The PDK used here is IHP SG13G2 with a modified .lib file: the timing, capacitance and power values were changed, while the .lef, .gds and wire RC files are unchanged. All results below are for the modified .lib, and differ from what the original PDK gives.

### config.mk
export PLATFORM = ihp-sg13g2
export DESIGN_NAME = scan_index_gen_flat
export DESIGN_NICKNAME = d
export VERILOG_FILES = /design/src/rtl/scan_index_gen_if.sv /design/src/rtl/scan_index_gen.sv /design/src/flat_wrapper.sv
export SDC_FILE = /design/constraint.sdc
export NUM_CORES = 1
export LEC_CHECK = 0
export ABC_AREA = 1
export BUFFER_PORTS_ARGS = -buffer_cell sg13g2_buf_1
export CAP_MARGIN = 20
export CORE_MARGIN = 25
export CORE_UTILIZATION = 55
export CTS_BUF_LIST = sg13g2_buf_4 sg13g2_buf_8
export CTS_CLUSTER_SIZE = 5
export DETAILED_ROUTE_END_ITERATION = 7
export LIB_FILES = /design/modified/sg13g2_stdcell_typ_1p20V_25C.lib
export PLACE_DENSITY = 0.87
export SLEW_MARGIN = 30
export SYNTH_ARGS = -nofsm -noshare
export SYNTH_HDL_FRONTEND = slang
export SYNTH_SLANG_ARGS = --single-unit
### constraint.sdc
create_clock -name clk -period 1.5 [get_ports clk]
set_clock_uncertainty 0.15 [all_clocks]
set_input_delay 0.225 -clock clk [delete_from_list [all_inputs] [get_ports clk]]
set_output_delay 0.225 -clock clk [all_outputs]
set_load 0.03 [all_outputs]
### src/rtl/scan_index_gen_if.sv
// rtl/scan_index_gen_if.sv - scan index sequencer control/output bundle
//   en    : scan enable, low pauses the scan
//   mask  : per-position enable, bit i = position i
//   val   : current position index (to the 3-to-8 decoder)
//   valid : index is live; decoder output is blanked when low
//   wrap  : one-cycle pulse on a scan frame start
// master = controller/observer side, slave = the sequencer.
interface scan_index_gen_if;
  logic       en;
  logic [7:0] mask;
  logic [2:0] val;
  logic       valid;
  logic       wrap;

  modport master (output en, mask, input val, valid, wrap);
  modport slave  (input en, mask, output val, valid, wrap);
endinterface

### src/rtl/scan_index_gen.sv
// rtl/scan_index_gen.sv - registered 3-bit scan index sequencer for an 8-slot bank
// Steps through the enabled positions of the bank with a fixed dwell per position,
// skipping disabled positions and pulsing wrap at each frame start.
// Ports:
//   clk : clock, rising edge
//   rst : asynchronous active-high reset
//   bus : scan_index_gen_if.slave (en, mask in; val, valid, wrap out, all registered)
// Optional feature macro: SCAN_BLANK_EN inserts BLANK_CYC blanked cycles (valid=0)
// between positions; without it the index advances with valid held high.
module scan_index_gen #(
  parameter int CLK_DIV = 50000,
  parameter int NUM_POS = 8
`ifdef SCAN_BLANK_EN
  , parameter int BLANK_CYC = 4
`endif
) (
  input logic             clk,
  input logic             rst,
  scan_index_gen_if.slave bus
);

  localparam int DW = $clog2(CLK_DIV);
  localparam logic [7:0] POS_MASK = 8'((1 << NUM_POS) - 1);

  typedef enum logic [1:0] {IDLE, DWELL, BLANK} state_t;

  state_t          state, state_nxt;
  logic [DW-1:0]   div, div_nxt;
  logic [2:0]      val_q, val_nxt;
  logic            valid_q, valid_nxt;
  logic            wrap_q, wrap_nxt;
  logic [7:0]      m;
  logic [2:0]      nxt_pos;
  logic [2:0]      first_pos;
  logic            div_last;

`ifdef SCAN_BLANK_EN
  localparam int BW = (BLANK_CYC > 1) ? $clog2(BLANK_CYC) : 1;
  logic [BW-1:0]   bcnt, bcnt_nxt;
  logic            wrap_pend, wrap_pend_nxt;
  logic            blank_last;
  assign blank_last = (bcnt == BW'(BLANK_CYC - 1));
`endif

  // First enabled position strictly after p, wrapping modulo NUM_POS. Descending
  // search so the nearest candidate is the last one written.
  function automatic logic [2:0] next_set(input logic [2:0] p, input logic [7:0] mm);
    logic [2:0] r;
    int         idx;
    r = p;
    for (int k = NUM_POS; k >= 1; k--) begin
      idx = int'(p) + k;
      if (idx >= NUM_POS) idx = idx - NUM_POS;
      if (mm[idx[2:0]]) r = idx[2:0];
    end
    return r;
  endfunction

  function automatic logic [2:0] lowest_set(input logic [7:0] mm);
    logic [2:0] r;
    r = '0;
    for (int i = NUM_POS - 1; i >= 0; i--) begin
      if (mm[i]) r = 3'(i);
    end
    return r;
  endfunction

  assign m         = bus.mask & POS_MASK;
  assign nxt_pos   = next_set(val_q, m);
  assign first_pos = lowest_set(m);
  assign div_last  = (div == DW'(CLK_DIV - 1));

  // State and output registers
  always_ff @(posedge clk or posedge rst) begin
    if (rst) begin
      state   <= IDLE;
      div     <= '0;
      val_q   <= '0;
      valid_q <= 1'b0;
      wrap_q  <= 1'b0;
`ifdef SCAN_BLANK_EN
      bcnt      <= '0;
      wrap_pend <= 1'b0;
`endif
    end else begin
      state   <= state_nxt;
      div     <= div_nxt;
      val_q   <= val_nxt;
      valid_q <= valid_nxt;
      wrap_q  <= wrap_nxt;
`ifdef SCAN_BLANK_EN
      bcnt      <= bcnt_nxt;
      wrap_pend <= wrap_pend_nxt;
`endif
    end
  end

  // Next-state logic; an empty mask always falls back to IDLE, en=0 freezes
  always_comb begin
    state_nxt = state;
    if (m == 8'h00) begin
      state_nxt = IDLE;
    end else if (bus.en) begin
      case (state)
        IDLE:  state_nxt = DWELL;
`ifdef SCAN_BLANK_EN
        DWELL: if (div_last) state_nxt = BLANK;
        BLANK: if (blank_last) state_nxt = DWELL;
`else
        DWELL: state_nxt = DWELL;
`endif
        default: state_nxt = IDLE;
      endcase
    end
  end

  // Next output/counter values. valid and wrap default low so a pause or an empty
  // mask blanks the index on the next edge while val and the counters hold.
  always_comb begin
    div_nxt   = div;
    val_nxt   = val_q;
    valid_nxt = 1'b0;
    wrap_nxt  = 1'b0;
`ifdef SCAN_BLANK_EN
    bcnt_nxt      = bcnt;
    wrap_pend_nxt = wrap_pend;
`endif
    if (m != 8'h00 && bus.en) begin
      case (state)
        IDLE: begin
          val_nxt   = first_pos;
          valid_nxt = 1'b1;
          wrap_nxt  = 1'b1;
          div_nxt   = '0;
        end
        DWELL: begin
          valid_nxt = 1'b1;
          if (div_last) begin
            div_nxt = '0;
            val_nxt = nxt_pos;
`ifdef SCAN_BLANK_EN
            // Frame-start pulse is deferred until the new index is shown
            valid_nxt     = 1'b0;
            wrap_pend_nxt = (nxt_pos <= val_q);
            bcnt_nxt      = '0;
`else
            wrap_nxt = (nxt_pos <= val_q);
`endif
          end else begin
            div_nxt = div + DW'(1);
          end
        end
`ifdef SCAN_BLANK_EN
        BLANK: begin
          if (blank_last) begin
            valid_nxt = 1'b1;
            wrap_nxt  = wrap_pend;
            div_nxt   = '0;
          end else begin
            bcnt_nxt = bcnt + BW'(1);
          end
        end
`endif
        default: ;
      endcase
    end
  end

  assign bus.val   = val_q;
  assign bus.valid = valid_q;
  assign bus.wrap  = wrap_q;

endmodule
### src/flat_wrapper.sv
// flat-port wrapper written by rule: the top's interface ports become plain ports
module scan_index_gen_flat 
#(
  parameter int CLK_DIV = 50000,
  parameter int NUM_POS = 8

)
  (clk, rst, bus_en, bus_mask, bus_val, bus_valid, bus_wrap);
  scan_index_gen_if bus_i ();
  input logic clk;
  input logic rst;
  input wire logic [$bits(bus_i.en)-1:0] bus_en;
  input wire logic [$bits(bus_i.mask)-1:0] bus_mask;
  output wire logic [$bits(bus_i.val)-1:0] bus_val;
  output wire logic [$bits(bus_i.valid)-1:0] bus_valid;
  output wire logic [$bits(bus_i.wrap)-1:0] bus_wrap;
  assign bus_i.en = bus_en;
  assign bus_i.mask = bus_mask;
  assign bus_val = bus_i.val;
  assign bus_valid = bus_i.valid;
  assign bus_wrap = bus_i.wrap;
  scan_index_gen #(.CLK_DIV(CLK_DIV), .NUM_POS(NUM_POS)) u_core (.clk(clk), .rst(rst), .bus(bus_i));
endmodule
### ihp-sg13g2_excerpts/config.mk
# Some lines of ihp-sg13g2/config.mk
# A value set with ?= is a default, which the design's own settings replace.
export DONT_USE_CELLS += \
sg13g2_lgcp_1 \
sg13g2_sighold \
sg13g2_slgcp_1 \
sg13g2_dfrbp_2
export IO_PLACER_V ?= Metal2
export IO_PLACER_H ?= Metal3
export CORE_MARGIN ?= 17.5
export PLACE_DENSITY ?= 0.65
export MIN_ROUTING_LAYER    ?= Metal2
export MAX_ROUTING_LAYER    ?= Metal5
### ihp-sg13g2_excerpts/tech.lef
# Some lines of ihp-sg13g2/lef/sg13g2_tech.lef
LAYER Metal2
  TYPE ROUTING ;
  DIRECTION VERTICAL ;
  PITCH 0.48 ;
  WIDTH 0.20 ;
END Metal2
LAYER Metal3
  TYPE ROUTING ;
  DIRECTION HORIZONTAL ;
  PITCH 0.42 ;
  WIDTH 0.20 ;
END Metal3
LAYER Metal4
  TYPE ROUTING ;
  DIRECTION VERTICAL ;
  PITCH 0.48 ;
  WIDTH 0.20 ;
END Metal4
LAYER Metal5
  TYPE ROUTING ;
  DIRECTION HORIZONTAL ;
  PITCH 0.42 ;
  WIDTH 0.20 ;
END Metal5
# Some lines of ihp-sg13g2/lef/sg13g2_stdcell.lef
SITE CoreSite
  CLASS CORE ;
  SIZE 0.48 BY 3.78 ;
END CoreSite
### ihp-sg13g2_excerpts/setRC.tcl
# Some lines of ihp-sg13g2/setRC.tcl
# Resistance in kohm and capacitance in pF, per um of wire. Final timing uses extracted values instead.
set_layer_rc -layer Metal2 -resistance 2.53519E-03 -capacitance 1.69121E-04
set_layer_rc -layer Metal3 -resistance 1.54329E-03 -capacitance 1.82832E-04
set_layer_rc -layer Metal4 -resistance 6.31424E-04 -capacitance 1.66454E-04
set_layer_rc -layer Metal5 -resistance 6.84051E-04 -capacitance 8.57431E-05
set_wire_rc -signal -resistance 2.07259E-03 -capacitance 1.73072E-04
set_wire_rc -clock -resistance 2.48603E-03 -capacitance 1.44812E-04
### ihp-sg13g2_excerpts/modified/cells.lib
/* modified .lib: these are not the original PDK's values */
/* An excerpt, not the whole library; the values are the modified ones that the flow read. It holds,
   for a selection of cell families, the type with the most total area after synthesis of run 1. It
   also covers part of the worst setup path after synthesis of run 1. Some of that path's arcs have
   their delay table, with only the index points near the path's slews and loads. Further tables are
   examples, with their first few index points only. Other cells, attributes and tables are omitted.
   */
/* /design/modified/sg13g2_stdcell_typ_1p20V_25C.lib (modified) */
library (sg13g2_stdcell_typ_1p20V_25C) {
  delay_model : table_lookup;
  capacitive_load_unit (1,pf);
  leakage_power_unit : "1pW";
  time_unit : "1ns";
  voltage_unit : "1V";
  nom_voltage : 1.2;
  power_lut_template (POWER_7x7ds1) {
    variable_1 : input_transition_time;
    variable_2 : total_output_net_capacitance;
  }
  lu_table_template (TIMING_DELAY_7x7ds1) {
    variable_1 : input_net_transition;
    variable_2 : total_output_net_capacitance;
  }
  power_lut_template (passive_POWER_7x1ds1) {
    variable_1 : input_transition_time;
  }
  cell (sg13g2_a21oi_1) {
    area : 9.072;
    cell_leakage_power : 54.949;
    pin (Y) {
      direction : "output";
      function : "!((A1*A2)+B1)";
      timing () {
        related_pin : "A1";
        timing_sense : negative_unate;
        timing_type : combinational;
        cell_rise (TIMING_DELAY_7x7ds1) {
          index_1 ("0.0186, 0.0966, 0.174");
          index_2 ("0.001, 0.0234, 0.039");
          values ( \
            "0.0586378, 0.223379, 0.33592", \
            "0.0908097, 0.263952, 0.377024", \
            "0.108421, 0.298065, 0.412575" \
          );
        }
      }
    }
    pin (A1) {
      direction : "input";
      capacitance : 0.00397837;
    }
    pin (A2) {
      direction : "input";
      capacitance : 0.00402533;
    }
    pin (B1) {
      direction : "input";
      capacitance : 0.00379934;
    }
  }
  cell (sg13g2_and3_1) {
    area : 12.7008;
    cell_leakage_power : 60.1314;
    pin (X) {
      direction : "output";
      function : "(A*B*C)";
      timing () {
        related_pin : "A";
        timing_sense : positive_unate;
        timing_type : combinational;
        cell_rise (TIMING_DELAY_7x7ds1) {
          index_1 ("0.0186, 0.0966, 0.174");
          index_2 ("0.001, 0.0234, 0.039");
          values ( \
            "0.124063, 0.228401, 0.28907", \
            "0.167946, 0.272989, 0.334055", \
            "0.199892, 0.307053, 0.368149" \
          );
        }
      }
    }
    pin (A) {
      direction : "input";
      capacitance : 0.00296679;
    }
    pin (B) {
      direction : "input";
      capacitance : 0.00294186;
    }
    pin (C) {
      direction : "input";
      capacitance : 0.0029513;
    }
  }
  cell (sg13g2_buf_2) {
    area : 9.072;
    cell_leakage_power : 134.343;
    pin (X) {
      direction : "output";
      function : "A";
      timing () {
        related_pin : "A";
        timing_sense : positive_unate;
        timing_type : combinational;
        cell_rise (TIMING_DELAY_7x7ds1) {
          index_1 ("0.0186, 0.0966, 0.174");
          index_2 ("0.001, 0.0468, 0.078");
          values ( \
            "0.0504615, 0.113582, 0.15297", \
            "0.0841576, 0.148251, 0.187596", \
            "0.10596, 0.171386, 0.210792" \
          );
        }
      }
    }
    pin (A) {
      direction : "input";
      capacitance : 0.00322169;
    }
  }
  cell (sg13g2_dfrbpq_1) {
    area : 48.9888;
    cell_leakage_power : 331.835;
    pin (Q) {
      direction : "output";
      function : "IQ";
      timing () {
        related_pin : "CLK";
        timing_sense : non_unate;
        timing_type : rising_edge;
        cell_rise (TIMING_DELAY_7x7ds1) {
          index_1 ("0.0186, 0.0966");
          index_2 ("0.039, 0.0648");
          values ( \
            "0.230439, 0.292966", \
            "0.263727, 0.325942" \
          );
        }
      }
    }
    pin (CLK) {
      direction : "input";
      capacitance : 0.00274198;
      internal_power () {
        rise_power (passive_POWER_7x1ds1) {
          index_1 ("0.0186, 0.0966, 0.174");
          values ( \
            "0.0167911, 0.016204, 0.0162441" \
          );
        }
      }
    }
    pin (D) {
      direction : "input";
      capacitance : 0.00140542;
    }
    pin (RESET_B) {
      direction : "input";
      capacitance : 0.00503579;
    }
    ff (IQ,IQN) {
      clear : "RESET_B'";
      clocked_on : "CLK";
      next_state : "D";
    }
  }
  cell (sg13g2_inv_1) {
    area : 5.4432;
    cell_leakage_power : 47.2524;
    pin (Y) {
      direction : "output";
      function : "!(A)";
      timing () {
        related_pin : "A";
        timing_sense : negative_unate;
        timing_type : combinational;
        cell_fall (TIMING_DELAY_7x7ds1) {
          index_1 ("0.0186, 0.0966, 0.174");
          index_2 ("0.001, 0.0234");
          values ( \
            "0.0180943, 0.0656549", \
            "0.0361126, 0.107244", \
            "0.0458702, 0.138224" \
          );
        }
      }
      internal_power () {
        related_pin : "A";
        rise_power (POWER_7x7ds1) {
          index_1 ("0.0186, 0.0966");
          index_2 ("0.001, 0.0234, 0.039");
          values ( \
            "0.00235347, 0.00302642, 0.00301717", \
            "0.00235278, 0.00265182, 0.00277064" \
          );
        }
      }
    }
    pin (A) {
      direction : "input";
      capacitance : 0.00395708;
    }
  }
  cell (sg13g2_inv_2) {
    area : 7.2576;
    pin (Y) {
      direction : "output";
      function : "!(A)";
      timing () {
        related_pin : "A";
        timing_sense : negative_unate;
        timing_type : combinational;
        cell_fall (TIMING_DELAY_7x7ds1) {
          index_1 ("0.174, 0.3294");
          index_2 ("0.001, 0.0468");
          values ( \
            "0.0390956, 0.137583", \
            "0.0490788, 0.183707" \
          );
        }
      }
    }
    pin (A) {
      direction : "input";
      capacitance : 0.00783133;
    }
  }
  cell (sg13g2_nand2_1) {
    area : 7.2576;
    cell_leakage_power : 56.0595;
    pin (Y) {
      direction : "output";
      function : "!(A*B)";
      timing () {
        related_pin : "A";
        timing_sense : negative_unate;
        timing_type : combinational;
        cell_rise (TIMING_DELAY_7x7ds1) {
          index_1 ("0.0186, 0.0966, 0.174");
          index_2 ("0.001, 0.0234");
          values ( \
            "0.029079, 0.111181", \
            "0.0559432, 0.165777", \
            "0.0693495, 0.209034" \
          );
        }
      }
    }
    pin (A) {
      direction : "input";
      capacitance : 0.00279935;
    }
    pin (B) {
      direction : "input";
      capacitance : 0.00288878;
    }
  }
  cell (sg13g2_nor2_1) {
    area : 7.2576;
    cell_leakage_power : 49.7541;
    pin (Y) {
      direction : "output";
      function : "!(A+B)";
      internal_power () {
        related_pin : "B";
        rise_power (POWER_7x7ds1) {
          index_1 ("0.0186, 0.0966");
          index_2 ("0.001, 0.0234");
          values ( \
            "0.00324202, 0.0038484", \
            "0.00312094, 0.00348078" \
          );
        }
      }
    }
    pin (A) {
      direction : "input";
      capacitance : 0.00325353;
    }
    pin (B) {
      direction : "input";
      capacitance : 0.00312339;
    }
  }
  cell (sg13g2_nor2b_1) {
    area : 9.072;
    pin (Y) {
      direction : "output";
      function : "!(A+!B_N)";
      timing () {
        related_pin : "B_N";
        timing_sense : positive_unate;
        timing_type : combinational;
        cell_rise (TIMING_DELAY_7x7ds1) {
          index_1 ("0.0186, 0.0966, 0.174");
          index_2 ("0.001, 0.0234");
          values ( \
            "0.0553558, 0.156463", \
            "0.0811803, 0.182478", \
            "0.0977815, 0.199219" \
          );
        }
      }
    }
    pin (A) {
      direction : "input";
      capacitance : 0.00312812;
    }
    pin (B_N) {
      direction : "input";
      capacitance : 0.00242455;
    }
  }
  cell (sg13g2_nor3_1) {
    area : 9.072;
    pin (Y) {
      direction : "output";
      function : "!(A+B+C)";
      timing () {
        related_pin : "C";
        timing_sense : negative_unate;
        timing_type : combinational;
        cell_rise (TIMING_DELAY_7x7ds1) {
          index_1 ("0.0186, 0.0966, 0.174");
          index_2 ("0.001, 0.0234");
          values ( \
            "0.0423269, 0.197045", \
            "0.0615446, 0.219696", \
            "0.0742262, 0.243048" \
          );
        }
      }
    }
    pin (A) {
      direction : "input";
      capacitance : 0.00322175;
    }
    pin (B) {
      direction : "input";
      capacitance : 0.00323382;
    }
    pin (C) {
      direction : "input";
      capacitance : 0.00310167;
    }
  }
  cell (sg13g2_o21ai_1) {
    area : 9.072;
    cell_leakage_power : 55.7216;
    pin (Y) {
      direction : "output";
      function : "!((A1+A2)*B1)";
      timing () {
        related_pin : "A1";
        timing_sense : negative_unate;
        timing_type : combinational;
        cell_rise (TIMING_DELAY_7x7ds1) {
          index_1 ("0.0186, 0.0966, 0.174");
          index_2 ("0.001, 0.0234, 0.039");
          values ( \
            "0.0715204, 0.239281, 0.354153", \
            "0.102023, 0.273954, 0.389129", \
            "0.121856, 0.303629, 0.419225" \
          );
        }
      }
    }
    pin (A1) {
      direction : "input";
      capacitance : 0.00316926;
    }
    pin (A2) {
      direction : "input";
      capacitance : 0.00314016;
    }
    pin (B1) {
      direction : "input";
      capacitance : 0.00301705;
    }
  }
}
Results with the modified .lib:
Use of the excerpt's cells after synthesis of run 1
instances and area
  library cell                   number  area (sq um)
  dfrbpq_1                       22      1077.8
  nor2_1                         132     958.0
  nor3_1                         33      299.4
  inv_1                          51      277.6
  nor2b_1                        20      181.4
  a21oi_1                        13      117.9
  nand2_1                        10      72.6
  inv_2                          5       36.3
  buf_2                          3       27.2
  and3_1                         1       12.7
  o21ai_1                        1       9.1
  types not in the excerpt (10)  19      244.9
  total                          310     3314.9

Cell delays on the worst setup path before layout of run 1
OpenSTA, ideal clock, no wires.

launch
  kind = flip-flop to flip-flop
  clock arrival at the launching flip-flop = 0.0000 ns

arc by arc
  library cell  arc     edge in and out  slew at the input (ns)  load (pF)  arc delay (ns)
  dfrbpq_1      CLK->Q  rise->rise       0.0000                  0.0634     0.2818
  inv_2         A->Y    rise->fall       0.2294                  0.0277     0.1075
  nor2_1        B->Y    fall->rise       0.0781                  0.0064     0.0671
  nor2_1        B->Y    rise->fall       0.0622                  0.0030     0.0307
  nor2_1        B->Y    fall->rise       0.0259                  0.0104     0.0721
  inv_1         A->Y    rise->fall       0.0807                  0.0060     0.0474
  nor3_1        C->Y    fall->rise       0.0332                  0.0064     0.0834
  nor2_1        B->Y    rise->fall       0.0926                  0.0093     0.0540
  nor2_1        B->Y    fall->rise       0.0407                  0.0040     0.0464
  inv_1         A->Y    rise->fall       0.0460                  0.0028     0.0288
  nand2_1       A->Y    fall->rise       0.0187                  0.0032     0.0372
  nor2_1        B->Y    rise->fall       0.0360                  0.0030     0.0246
  nor2b_1       A->Y    fall->rise       0.0225                  0.0118     0.0776
  nor3_2        C->Y    rise->fall       0.0885                  0.0071     0.0395
  inv_1         A->Y    fall->rise       0.0297                  0.0025     0.0252
  nor2b_1       B_N->Y  rise->rise       0.0188                  0.0032     0.0654
  nor2_1        B->Y    rise->fall       0.0351                  0.0030     0.0244
  nor2b_1       A->Y    fall->rise       0.0201                  0.0032     0.0376
  nor2b_1       A->Y    rise->fall       0.0352                  0.0014     0.0211

at the end point
  arrival = 1.1718 ns
  required time = 1.2491 ns
  slack = 0.0774 ns

Results with the modified .lib:
==> impl_metrics.json, run 1 <==
{
  "status": "finished, final reports clean",
  "min-delay-path-class": "in2reg",
  "final.period_utilization": 0.948,
  "fp.dieArea_um2": 16300,
  "initial_util": 0.571,
  "floorplan.rows": 20,
  "worstSetupStartpointType": "flip-flop",
  "switching_power_as_a_share_of_total_power": 0.258,
  "cts_buffers": 5,
  "global_route_total_overflow": 0,
  "yosysSeqAreaShare": 0.325,
  "final_setup_violating_endpoints": 0,
  "highest_layer": "Metal4",
  "post_drt_wl_per_cell_um": 17.5,
  "max-vdd-ir-drop_mv": 9.21,
  "power_frac_seq": 0.521,
  "internal_power_uw": 2090,
  "worstSkewPairLatency_ns": 0.17,
  "clock_tree.root_cell": "buf_4",
  "max_slew_margin": 0.921,
  "io_pins": 16,
  "syn-instance-count": 310,
  "power_leakage_uw": 0.0994,
  "taps": 0,
  "cellPowerDensity_nw_per_um2": 750,
  "grt_antenna_before_repair": 0,
  "finalWirelength_mm": 6.12,
  "drive_above_1_share": 0.146,
  "cts.sinks": 22,
  "synth_nets": 321,
  "timing.max_cap.violations": 0,
  "post_synth_instance_area_um2": 3310,
  "number_of_buffers_added_on_ports": 15,
  "fanout_violations": 0,
  "finalWeightedCongestion": 0.510,
  "detail_route.iter0.violations": 103,
  "final_design_utilization": 0.648,
  "timing_worst_slew_pin_value_ns": 0.198,
  "maxClockFrequency_mhz": 703,
  "ys_warn_count": 1,
  "die_height_um": 128,
  "global_route.usage.total": 0.0530,
  "flow.area_growth_from_synthesis_pct": 13.5,
  "pwr-share-comb": 0.382,
  "number_of_global_route_vias_before_repair": 1887,
  "grt_start_max_net_pins": 9,
  "cp-end-kind": "flip-flop",
  "antenna_left": 0,
  "critPathMaxFanout": 4,
  "p_sw_uw": 730,
  "criticalPathCategory": "reg2reg",
  "detailroute.wirelength.metal4_um": 181,
  "hold_viol_final": 0,
  "num_antenna_cells": 0,
  "drc": 0,
  "cts_htree_levels": 2,
  "clk_transition_reported_paths_ns": 0.04,
  "post_synth.cell_area_avg_um2": 10.7,
  "layout_commonest_cell": "nor2_1",
  "cp.required_ns": 1.42,
  "via_count": 1877,
  "dr_wl_metal3_mm": 2.65,
  "yosysTopAreaCell": "dfrbpq_1",
  "yosys_register_bits": 22,
  "slew_viol_final": 0,
  "cts_tree": "done",
  "num-nets-final": 360,
  "placeable_core_region_um2": 5810,
  "post_dp_cell_area_um2": 3530,
  "routedLengthmetal2_mm": 3.29,
  "cp_data_arrival_time_ns": 1.35,
  "pwr-share-clk": 0.097,
  "timing.setup.tns_ns": 0,
  "die_width_um": 128,
  "hpwl_mm": 4.88,
  "synth_top_area_frac": 0.325,
  "grt_setup_unrepaired": "true",
  "final_design_area_no_fill_um2": 3760,
  "time_the_final_worst_path_needs_with_i_o_delays_and_setup_ns": 1.42,
  "ctsLongestPathBuffers": 2,
  "routed_via_density": 5.38,
  "grt_pass1_wl_mm": 10.0,
  "drt_pre_antenna_iters": 4,
  "layout.cells.most_common_list": "nor2_1, inv_1, buf_1, nor3_1",
  "yosysUniqueCellTypes": 21,
  "synth.area.top_cells": "dfrbpq_1, nor2_1, nor3_1"
}
==> critical path: stages (launching register included) <==
cell and delay (ns):
dfrbpq_1 0.16, nor2b_2 0.09, nand2_2 0.08, nor2b_2 0.07, nand3_1 0.15, nor3_2 0.09, inv_2 0.04, nor3_2 0.07
inv_2 0.05, nor3_2 0.12, inv_2 0.05, nor3_2 0.08, nor2b_2 0.10, nor3_2 0.02
==> state kept, by name (all words and copies together), names as in the netlist <==
register and cells:
u_core.bus.val 3, u_core.bus.valid 1, u_core.bus.wrap 1, u_core.div 16
u_core.state 1
==> path summary, 6_finish.rpt <==
check                         startpoint                end  slack [ns]  cells after the start
min                               bus_en    u_core.state[0]        0.11                      3
min reg2reg                u_core.div[6]      u_core.div[6]        0.12                      2
min in group asynchronous            rst      u_core.div[0]        0.23                      2
max reg2reg                u_core.div[1]     u_core.div[15]        0.08                     13
max in group asynchronous            rst  u_core.bus.val[2]        0.72                      3
max                        u_core.div[1]     u_core.div[15]        0.08                     13
==> power groups by stage <==
stage	clock network, uW	registers (uW)	logic, uW
6_report	273	1470	1080
5_1_grt	298	1480	1190
4_1_cts	277	1460	982
3_5_place_dp	0	1470	976
3_3_place_gp	0	1470	963
2_1_floorplan	0	1480	770
==> stage by stage <==
step                      hold WS, ns  std cells  total power (uW)  setup WS [ns]
after floorplan                0.0929        310              2250         0.0773
after global placement          0.102        338              2430         0.0175
after detailed placement        0.109        338              2450        -0.0154
after CTS                       0.103        345              2720        0.00621
after global routing            0.121        349              2960        -0.0512
final                           0.106        349              2820         0.0776
==> routing by layer <==
| layer | vias to the layer above | global-route usage |
|---|---|---|
| Metal5 | - | 0 |
| Metal4 | 0 | 0 |
| Metal3 | 32 | 0.0852 |
| Metal2 | 803 | 0.132 |
| Metal1 | 1042 | - |
==> cells by family after synthesis <==
group                  synth area share
AOI/OAI and AO/OA                0.0454
DFF                               0.325
and+or+nand+nor                   0.517
buffers and inverters             0.113
==> repair_timing <==
action,4_1_cts,5_1_grt
gates resized for setup,0,29
hold buffers,0,0
endpoints found under the setup margin,0,6
setup buffers,0,4
==> synthesized netlist by cell type (all sizes together) <==
| library cell | count |
|---|---|
| nand2 | 11 |
| dfrbpq | 22 |
| a21o | 1 |
| inv | 57 |
| nand3 | 1 |
| a22oi | 1 |
| nor3 | 39 |
| nor4 | 3 |
| nor2b | 23 |
| a21oi | 13 |
| and3 | 1 |
| o21ai | 1 |
| buf | 5 |
| nor2 | 132 |
==> cell type report <==
type                    count  area (um^2)
clock buffers               5         72.6
clock inverters             2         10.9
fillers                   317         2040
inverters                  57          334
multi-input cells         226         1950
flip-flops and latches     22         1080
repair buffers             37          314
No activity file was read; power rests on OpenSTA's default activity.
==> run 2: changes to the inputs <==
--- a/config.mk
+++ b/config.mk
@@ -6,15 +6,15 @@
 export NUM_CORES = 1
 export LEC_CHECK = 0
 export ABC_AREA = 1
-export BUFFER_PORTS_ARGS = -buffer_cell sg13g2_buf_1
 export CAP_MARGIN = 20
 export CORE_MARGIN = 25
 export CORE_UTILIZATION = 55
 export CTS_BUF_LIST = sg13g2_buf_4 sg13g2_buf_8
 export CTS_CLUSTER_SIZE = 5
 export DETAILED_ROUTE_END_ITERATION = 7
+export DONT_BUFFER_PORTS = 1
 export LIB_FILES = /design/modified/sg13g2_stdcell_typ_1p20V_25C.lib
-export PLACE_DENSITY = 0.87
+export PLACE_DENSITY = 0.84
 export SLEW_MARGIN = 30
 export SYNTH_ARGS = -nofsm -noshare
 export SYNTH_HDL_FRONTEND = slang
Results with the modified .lib:
==> impl_metrics.json, run 2 (same netlist as run 1, synthesis figures left out) <==
{
  "min-delay-path-class": "in2reg",
  "timing_worst_slew_pin_value_ns": 0.209,
  "floorplan.rows": 20,
  "antenna_left": 0,
  "global_route_total_overflow": 0,
  "crit_start": "u_core.div[0]",
  "seqCellArea_um2": 1080,
  "cellPowerDensity_nw_per_um2": 773,
  "max_slew_margin": 0.917,
  "die_width_um": 128,
  "io_pins": 16,
  "time_the_final_worst_path_needs_with_i_o_delays_and_setup_ns": 1.43,
  "final_total_pwr_uw": 2880,
  "cp_data_arrival_time_ns": 1.36,
  "initial_util": 0.571,
  "hold_viol_final": 0,
  "die_height_um": 128,
  "detailroute.wirelength.metal4_um": 140,
  "post_cts_hold_buffer_count": 0,
  "cts_buffers": 5,
  "timing.max_cap.violations": 0,
  "drt_pre_antenna_iters": 4,
  "layout_commonest_cell": "nor2_1",
  "grt_pass1_wl_mm": 10.4,
  "fanout_violations": 0,
  "largest_register_ff_count": 16,
  "hp-start": "bus_en",
  "finalWeightedCongestion": 0.467,
  "taps": 0,
  "finalWirelength_mm": 6.47,
  "final_design_utilization": 0.641,
  "final_design_area_no_fill_um2": 3720,
  "placeable_core_region_um2": 5810,
  "clock_tree.root_cell": "buf_4",
  "final.period_utilization": 0.957,
  "finalNonFillerCells": 337,
  "grt_antenna_before_repair": 0,
  "via_count": 1866,
  "cp-end-kind": "flip-flop",
  "num_antenna_cells": 0,
  "worstReg2RegStart": "u_core.div[0]",
  "num-nets-final": 348,
  "power_leakage_uw": 0.0990,
  "cts_htree_levels": 2,
  "layout.cells.most_common_list": "nor2_1, inv_1, nor2_2, nor3_1",
  "ctsLongestPathBuffers": 2,
  "detail_route.iter0.violations": 112,
  "timing.setup.tns_ns": 0,
  "fp.dieArea_um2": 16300,
  "critPathMaxFanout": 4,
  "dp_cells": 328,
  "grt_start_max_net_pins": 9,
  "clk_transition_reported_paths_ns": 0.04,
  "status": "finished, final reports clean",
  "drc": 0,
  "max-vdd-ir-drop_mv": 6.03,
  "post_dp_cell_area_um2": 3440,
  "max_flop_register": "u_core.div",
  "global_route.usage.total": 0.0550,
  "cts.sinks": 22,
  "slew_viol_final": 0,
  "number_of_global_route_vias_before_repair": 1869,
  "drive_above_1_share": 0.208,
  "criticalPathCategory": "reg2reg",
  "hpwl_mm": 4.98,
  "flow.area_growth_from_synthesis_pct": 12.3,
  "final.fill_count": 333,
  "routed_via_density": 5.54,
  "multiInputGateArea_um2": 2010,
  "post_drt_wl_per_cell_um": 19.2,
  "cp.required_ns": 1.43,
  "routedLengthmetal2_mm": 3.59,
  "final_setup_violating_endpoints": 0,
  "worstSetupStartpointType": "flip-flop",
  "number_of_buffers_added_on_ports": 0,
  "maxClockFrequency_mhz": 697,
  "worstSkewPairLatency_ns": 0.17,
  "cts_tree": "done",
  "dr_wl_metal3_mm": 2.74
}
run 2: cell count changes in the layout (fill, tap and decap cells not counted), moves of 2 or more:
cell    delta
inv_2      +2
nor2_1    -19
buf_1     -12
buf_2      +3
buf_4      -3
nor2_2    +19
run 2: final cells by class:
type                    count  share of cell area
flip-flops and latches     22               0.291
multi-input cells         226               0.541
inverters                  57              0.0892
repair buffers             25              0.0566
clock buffers               5              0.0195
clock inverters             2             0.00293
run 2: path summary, 6_finish.rpt:
| path | endpoint | slack [ns] | depth (start not counted) |
|---|---|---|---|
| setup / recovery | u_core.div[15] | 0.07 | 14 |
| hold / removal | u_core.bus.valid | 0.04 | 2 |
| setup reg to reg | u_core.div[15] | 0.07 | 14 |
| hold reg to reg | u_core.div[3] | 0.12 | 2 |
| max in group asynchronous | u_core.div[15] | 0.79 | 2 |
| min in group asynchronous | u_core.div[7] | 0.15 | 1 |
run 2: metal layers:
metal | track usage | vias to the layer above | part of all wire
Metal2 | 0.137 | 821 | 0.56
Metal5 | 0 | - | 0
Metal4 | 0.000582 | 0 | 0.022
Metal1 | - | 1014 | -
Metal3 | 0.0883 | 31 | 0.42
run 2: what timing repair did:
action                                  4_1_cts  5_1_grt
resized for setup                             0       50
endpoints found under the setup margin        0        5
setup buffers                                 0        2
run 2: critical path: stages, from the launching register on:
cell and delay (ns):
dfrbpq_1 0.18, inv_4 0.03, nor2b_2 0.05, nand2_2 0.09, nor2b_2 0.05, nand3_1 0.15
nor3_2 0.09, inv_2 0.05, nor3_2 0.07, inv_2 0.05, nor3_2 0.12, inv_2 0.05
nor3_2 0.09, nor2b_2 0.10, nor3_2 0.02
run 2: metrics by stage:
stage,setup slack [ns],hold slack (ns)
floorplan,0.0773,0.0929
global route,-0.0417,0.0409
CTS,0.00210,0.0313
finish,0.0651,0.0355
detailed placement,0.00839,0.109
global placement,0.0614,0.105
run 2: power breakdown:
part | total (uW) | switching, uW | internal (uW)
clock | 277 | 132 | 145
combinational | 1120 | 569 | 555
sequential | 1480 | 64.9 | 1410
total | 2880 | 767 | 2110
==> run 3: changes to the inputs <==
--- a/config.mk
+++ b/config.mk
@@ -6,15 +6,16 @@
 export NUM_CORES = 1
 export LEC_CHECK = 0
 export ABC_AREA = 1
+export BUFFER_PORTS_ARGS = -buffer_cell sg13g2_buf_1
 export CAP_MARGIN = 20
 export CORE_MARGIN = 25
 export CORE_UTILIZATION = 55
 export CTS_BUF_LIST = sg13g2_buf_4 sg13g2_buf_8
 export CTS_CLUSTER_SIZE = 5
 export DETAILED_ROUTE_END_ITERATION = 7
-export DONT_BUFFER_PORTS = 1
 export LIB_FILES = /design/modified/sg13g2_stdcell_typ_1p20V_25C.lib
-export PLACE_DENSITY = 0.84
+export PLACE_DENSITY = 0.87
+export RECOVER_POWER = 100
 export SLEW_MARGIN = 30
 export SYNTH_ARGS = -nofsm -noshare
 export SYNTH_HDL_FRONTEND = slang
==> constraint.sdc (replaced) <==
create_clock -name clk -period 1.6 [get_ports clk]
set_clock_uncertainty 0.15 [all_clocks]
set_input_delay 0.24 -clock clk [delete_from_list [all_inputs] [get_ports clk]]
set_output_delay 0.24 -clock clk [all_outputs]
set_load 0.03 [all_outputs]
Results with the modified .lib:
==> impl_metrics.json, run 3 (same netlist as run 1, synthesis figures left out) <==
{
  "initial_util": 0.571,
  "r2r_setup_slack_ns": 0.08,
  "path_cells": "nor2b_2 > nand2_2 > nor2b_2 > nand3_1 > nor3_2 > inv_2 > nor3_2 > inv_2 > nor3_2 > inv_2 > nor3_2 > nor2b_2 > nor3_2",
  "die_width_um": 128,
  "detail_route.iter0.violations": 86,
  "number_of_buffers_added_on_ports": 15,
  "die_height_um": 128,
  "final.period_utilization": 0.951,
  "max_slew_margin": 0.917,
  "depth_of_the_worst_register_to_register_path": 13,
  "grt_pass1_wl_mm": 10.4,
  "floorplan.rows": 20,
  "hold_viol_final": 0,
  "timing.critical_path.slowest_stage_cell": "nand3_1",
  "max_flop_register": "u_core.div",
  "post_dp_cell_area_um2": 3520,
  "finalWirelength_mm": 6.28,
  "worstSkewPairLatency_ns": 0.17,
  "finalWeightedCongestion": 0.466,
  "multiInputGateArea_um2": 1900,
  "cp_data_arrival_time_ns": 1.44,
  "critical_path.most_common_cell": "nor3_2",
  "status": "finished, final reports clean",
  "timing.max_cap.violations": 0,
  "final.fill_count": 327,
  "cp-end-kind": "flip-flop",
  "worst_r2r_end": "u_core.div[15]",
  "routed_via_density": 5.41,
  "final_setup_violating_endpoints": 0,
  "fp.dieArea_um2": 16300,
  "num_antenna_cells": 0,
  "drt_pre_antenna_iters": 4,
  "min-delay-path-class": "in2reg",
  "grt_start_max_net_pins": 9,
  "slew_viol_final": 0,
  "finalNonFillerCells": 352,
  "global_route_total_overflow": 0,
  "flow.area_growth_from_synthesis_pct": 13.3,
  "cellPowerDensity_nw_per_um2": 703,
  "final_total_pwr_uw": 2640,
  "global_route.usage.total": 0.0546,
  "timing_worst_slew_pin_value_ns": 0.208,
  "final_design_area_no_fill_um2": 3760,
  "clk_transition_reported_paths_ns": 0.04,
  "cp.required_ns": 1.52,
  "grt_setup_unrepaired": "true",
  "capturing_instance_or_port_of_the_critical_path": "u_core.div[15]",
  "crit_start": "u_core.div[1]",
  "timing.critical_path.slowest_cell_delay_ns": 0.19,
  "max-vdd-ir-drop_mv": 5.91,
  "cts.sinks": 22,
  "dp_cells": 337,
  "clock_tree.root_cell": "buf_4",
  "layout_commonest_cell": "nor2_1",
  "num-nets-final": 363,
  "post_cts_hold_buffer_count": 0,
  "seqCellArea_um2": 1090,
  "drc": 0,
  "hpwl_mm": 5.09,
  "placeable_core_region_um2": 5810,
  "cts_buffers": 5,
  "fanout_violations": 0,
  "criticalPathCategory": "reg2reg",
  "power_leakage_uw": 0.0998,
  "drive_above_1_share": 0.111,
  "antenna_left": 0,
  "critPathMaxFanout": 4,
  "grt_antenna_before_repair": 0,
  "ctsLongestPathBuffers": 2,
  "layout.cells.most_common_list": "nor2_1, inv_1, buf_1, nor3_1, nor2b_1",
  "via_count": 1905,
  "number_of_global_route_vias_before_repair": 1880,
  "post_drt_wl_per_cell_um": 17.8,
  "maxClockFrequency_mhz": 657,
  "worstSetupStartpointType": "flip-flop",
  "taps": 0,
  "io_pins": 16,
  "worstReg2RegStart": "u_core.div[1]",
  "cts_tree": "done",
  "largest_register_ff_count": 16,
  "time_the_final_worst_path_needs_with_i_o_delays_and_setup_ns": 1.52,
  "cts_htree_levels": 2
}
## run 3: cell count changes in the layout (fill, tap and decap cells not counted), moves of 2 or more
cell	before	now
buf_1	17	35
buf_2	7	1
buf_8	1	4
inv_2	6	4
nor2_1	103	125
nor2_2	29	7
nor3_1	28	32
nor3_2	11	7
## run 3: per-layer routing
layer	wire (um)	track usage	share of wire	up-vias
Metal3	2750	0.0869	0.44	47
Metal2	3330	0.137	0.53	815
Metal1	-	-	-	1043
Metal5	0	0	0	-
Metal4	200	0	0.032	0
## run 3: worst min-delay path by stage
stage                        startpoint               end  cells past startpoint
after global placement    u_core.div[6]     u_core.div[6]                      2
after global routing             bus_en  u_core.bus.valid                      3
after CTS                        bus_en  u_core.bus.valid                      3
after detailed placement  u_core.div[6]     u_core.div[6]                      2
after floorplan           u_core.div[6]     u_core.div[6]                      2
final                            bus_en  u_core.bus.valid                      3
## run 3: timing repair
item,4_1_cts,5_1_grt
endpoints found under the setup margin,0,7
setup buffers,0,8
gates resized for setup,0,21
hold endpoints to repair,0,0
## run 3: cell type report
class | instances | share of cell area
clock buffers | 5 | 0.0193
flip-flops and latches | 22 | 0.289
repair buffers | 40 | 0.0952
inverters | 57 | 0.0889
clock inverters | 2 | 0.00290
multi-input cells | 226 | 0.505
## run 3: through the flow
step | TNS [ns] | hold WS, ns | setup slack [ns] | util
2_1_floorplan | 0 | 0.0929 | 0.177 | -
3_3_place_gp | 0 | 0.101 | 0.0872 | 0.606
3_5_place_dp | 0 | 0.108 | 0.0440 | 0.606
4_1_cts | 0 | 0.0979 | 0.0311 | 0.621
5_1_grt | -0.114 | 0.120 | -0.0307 | 0.647
6_report | 0 | 0.0986 | 0.0776 | 0.647
## run 3: critical path, delay by kind of cell (launching register included)
family	cells	cell delay, ns
buffers and inverters	3	0.15
and+or+nand+nor	10	0.95
DFF	1	0.17
## run 3: power by group
| part | internal, uW | switching, uW |
|---|---|---|
| sequential | 1320 | 64.7 |
| clock | 136 | 128 |
| combinational | 499 | 488 |
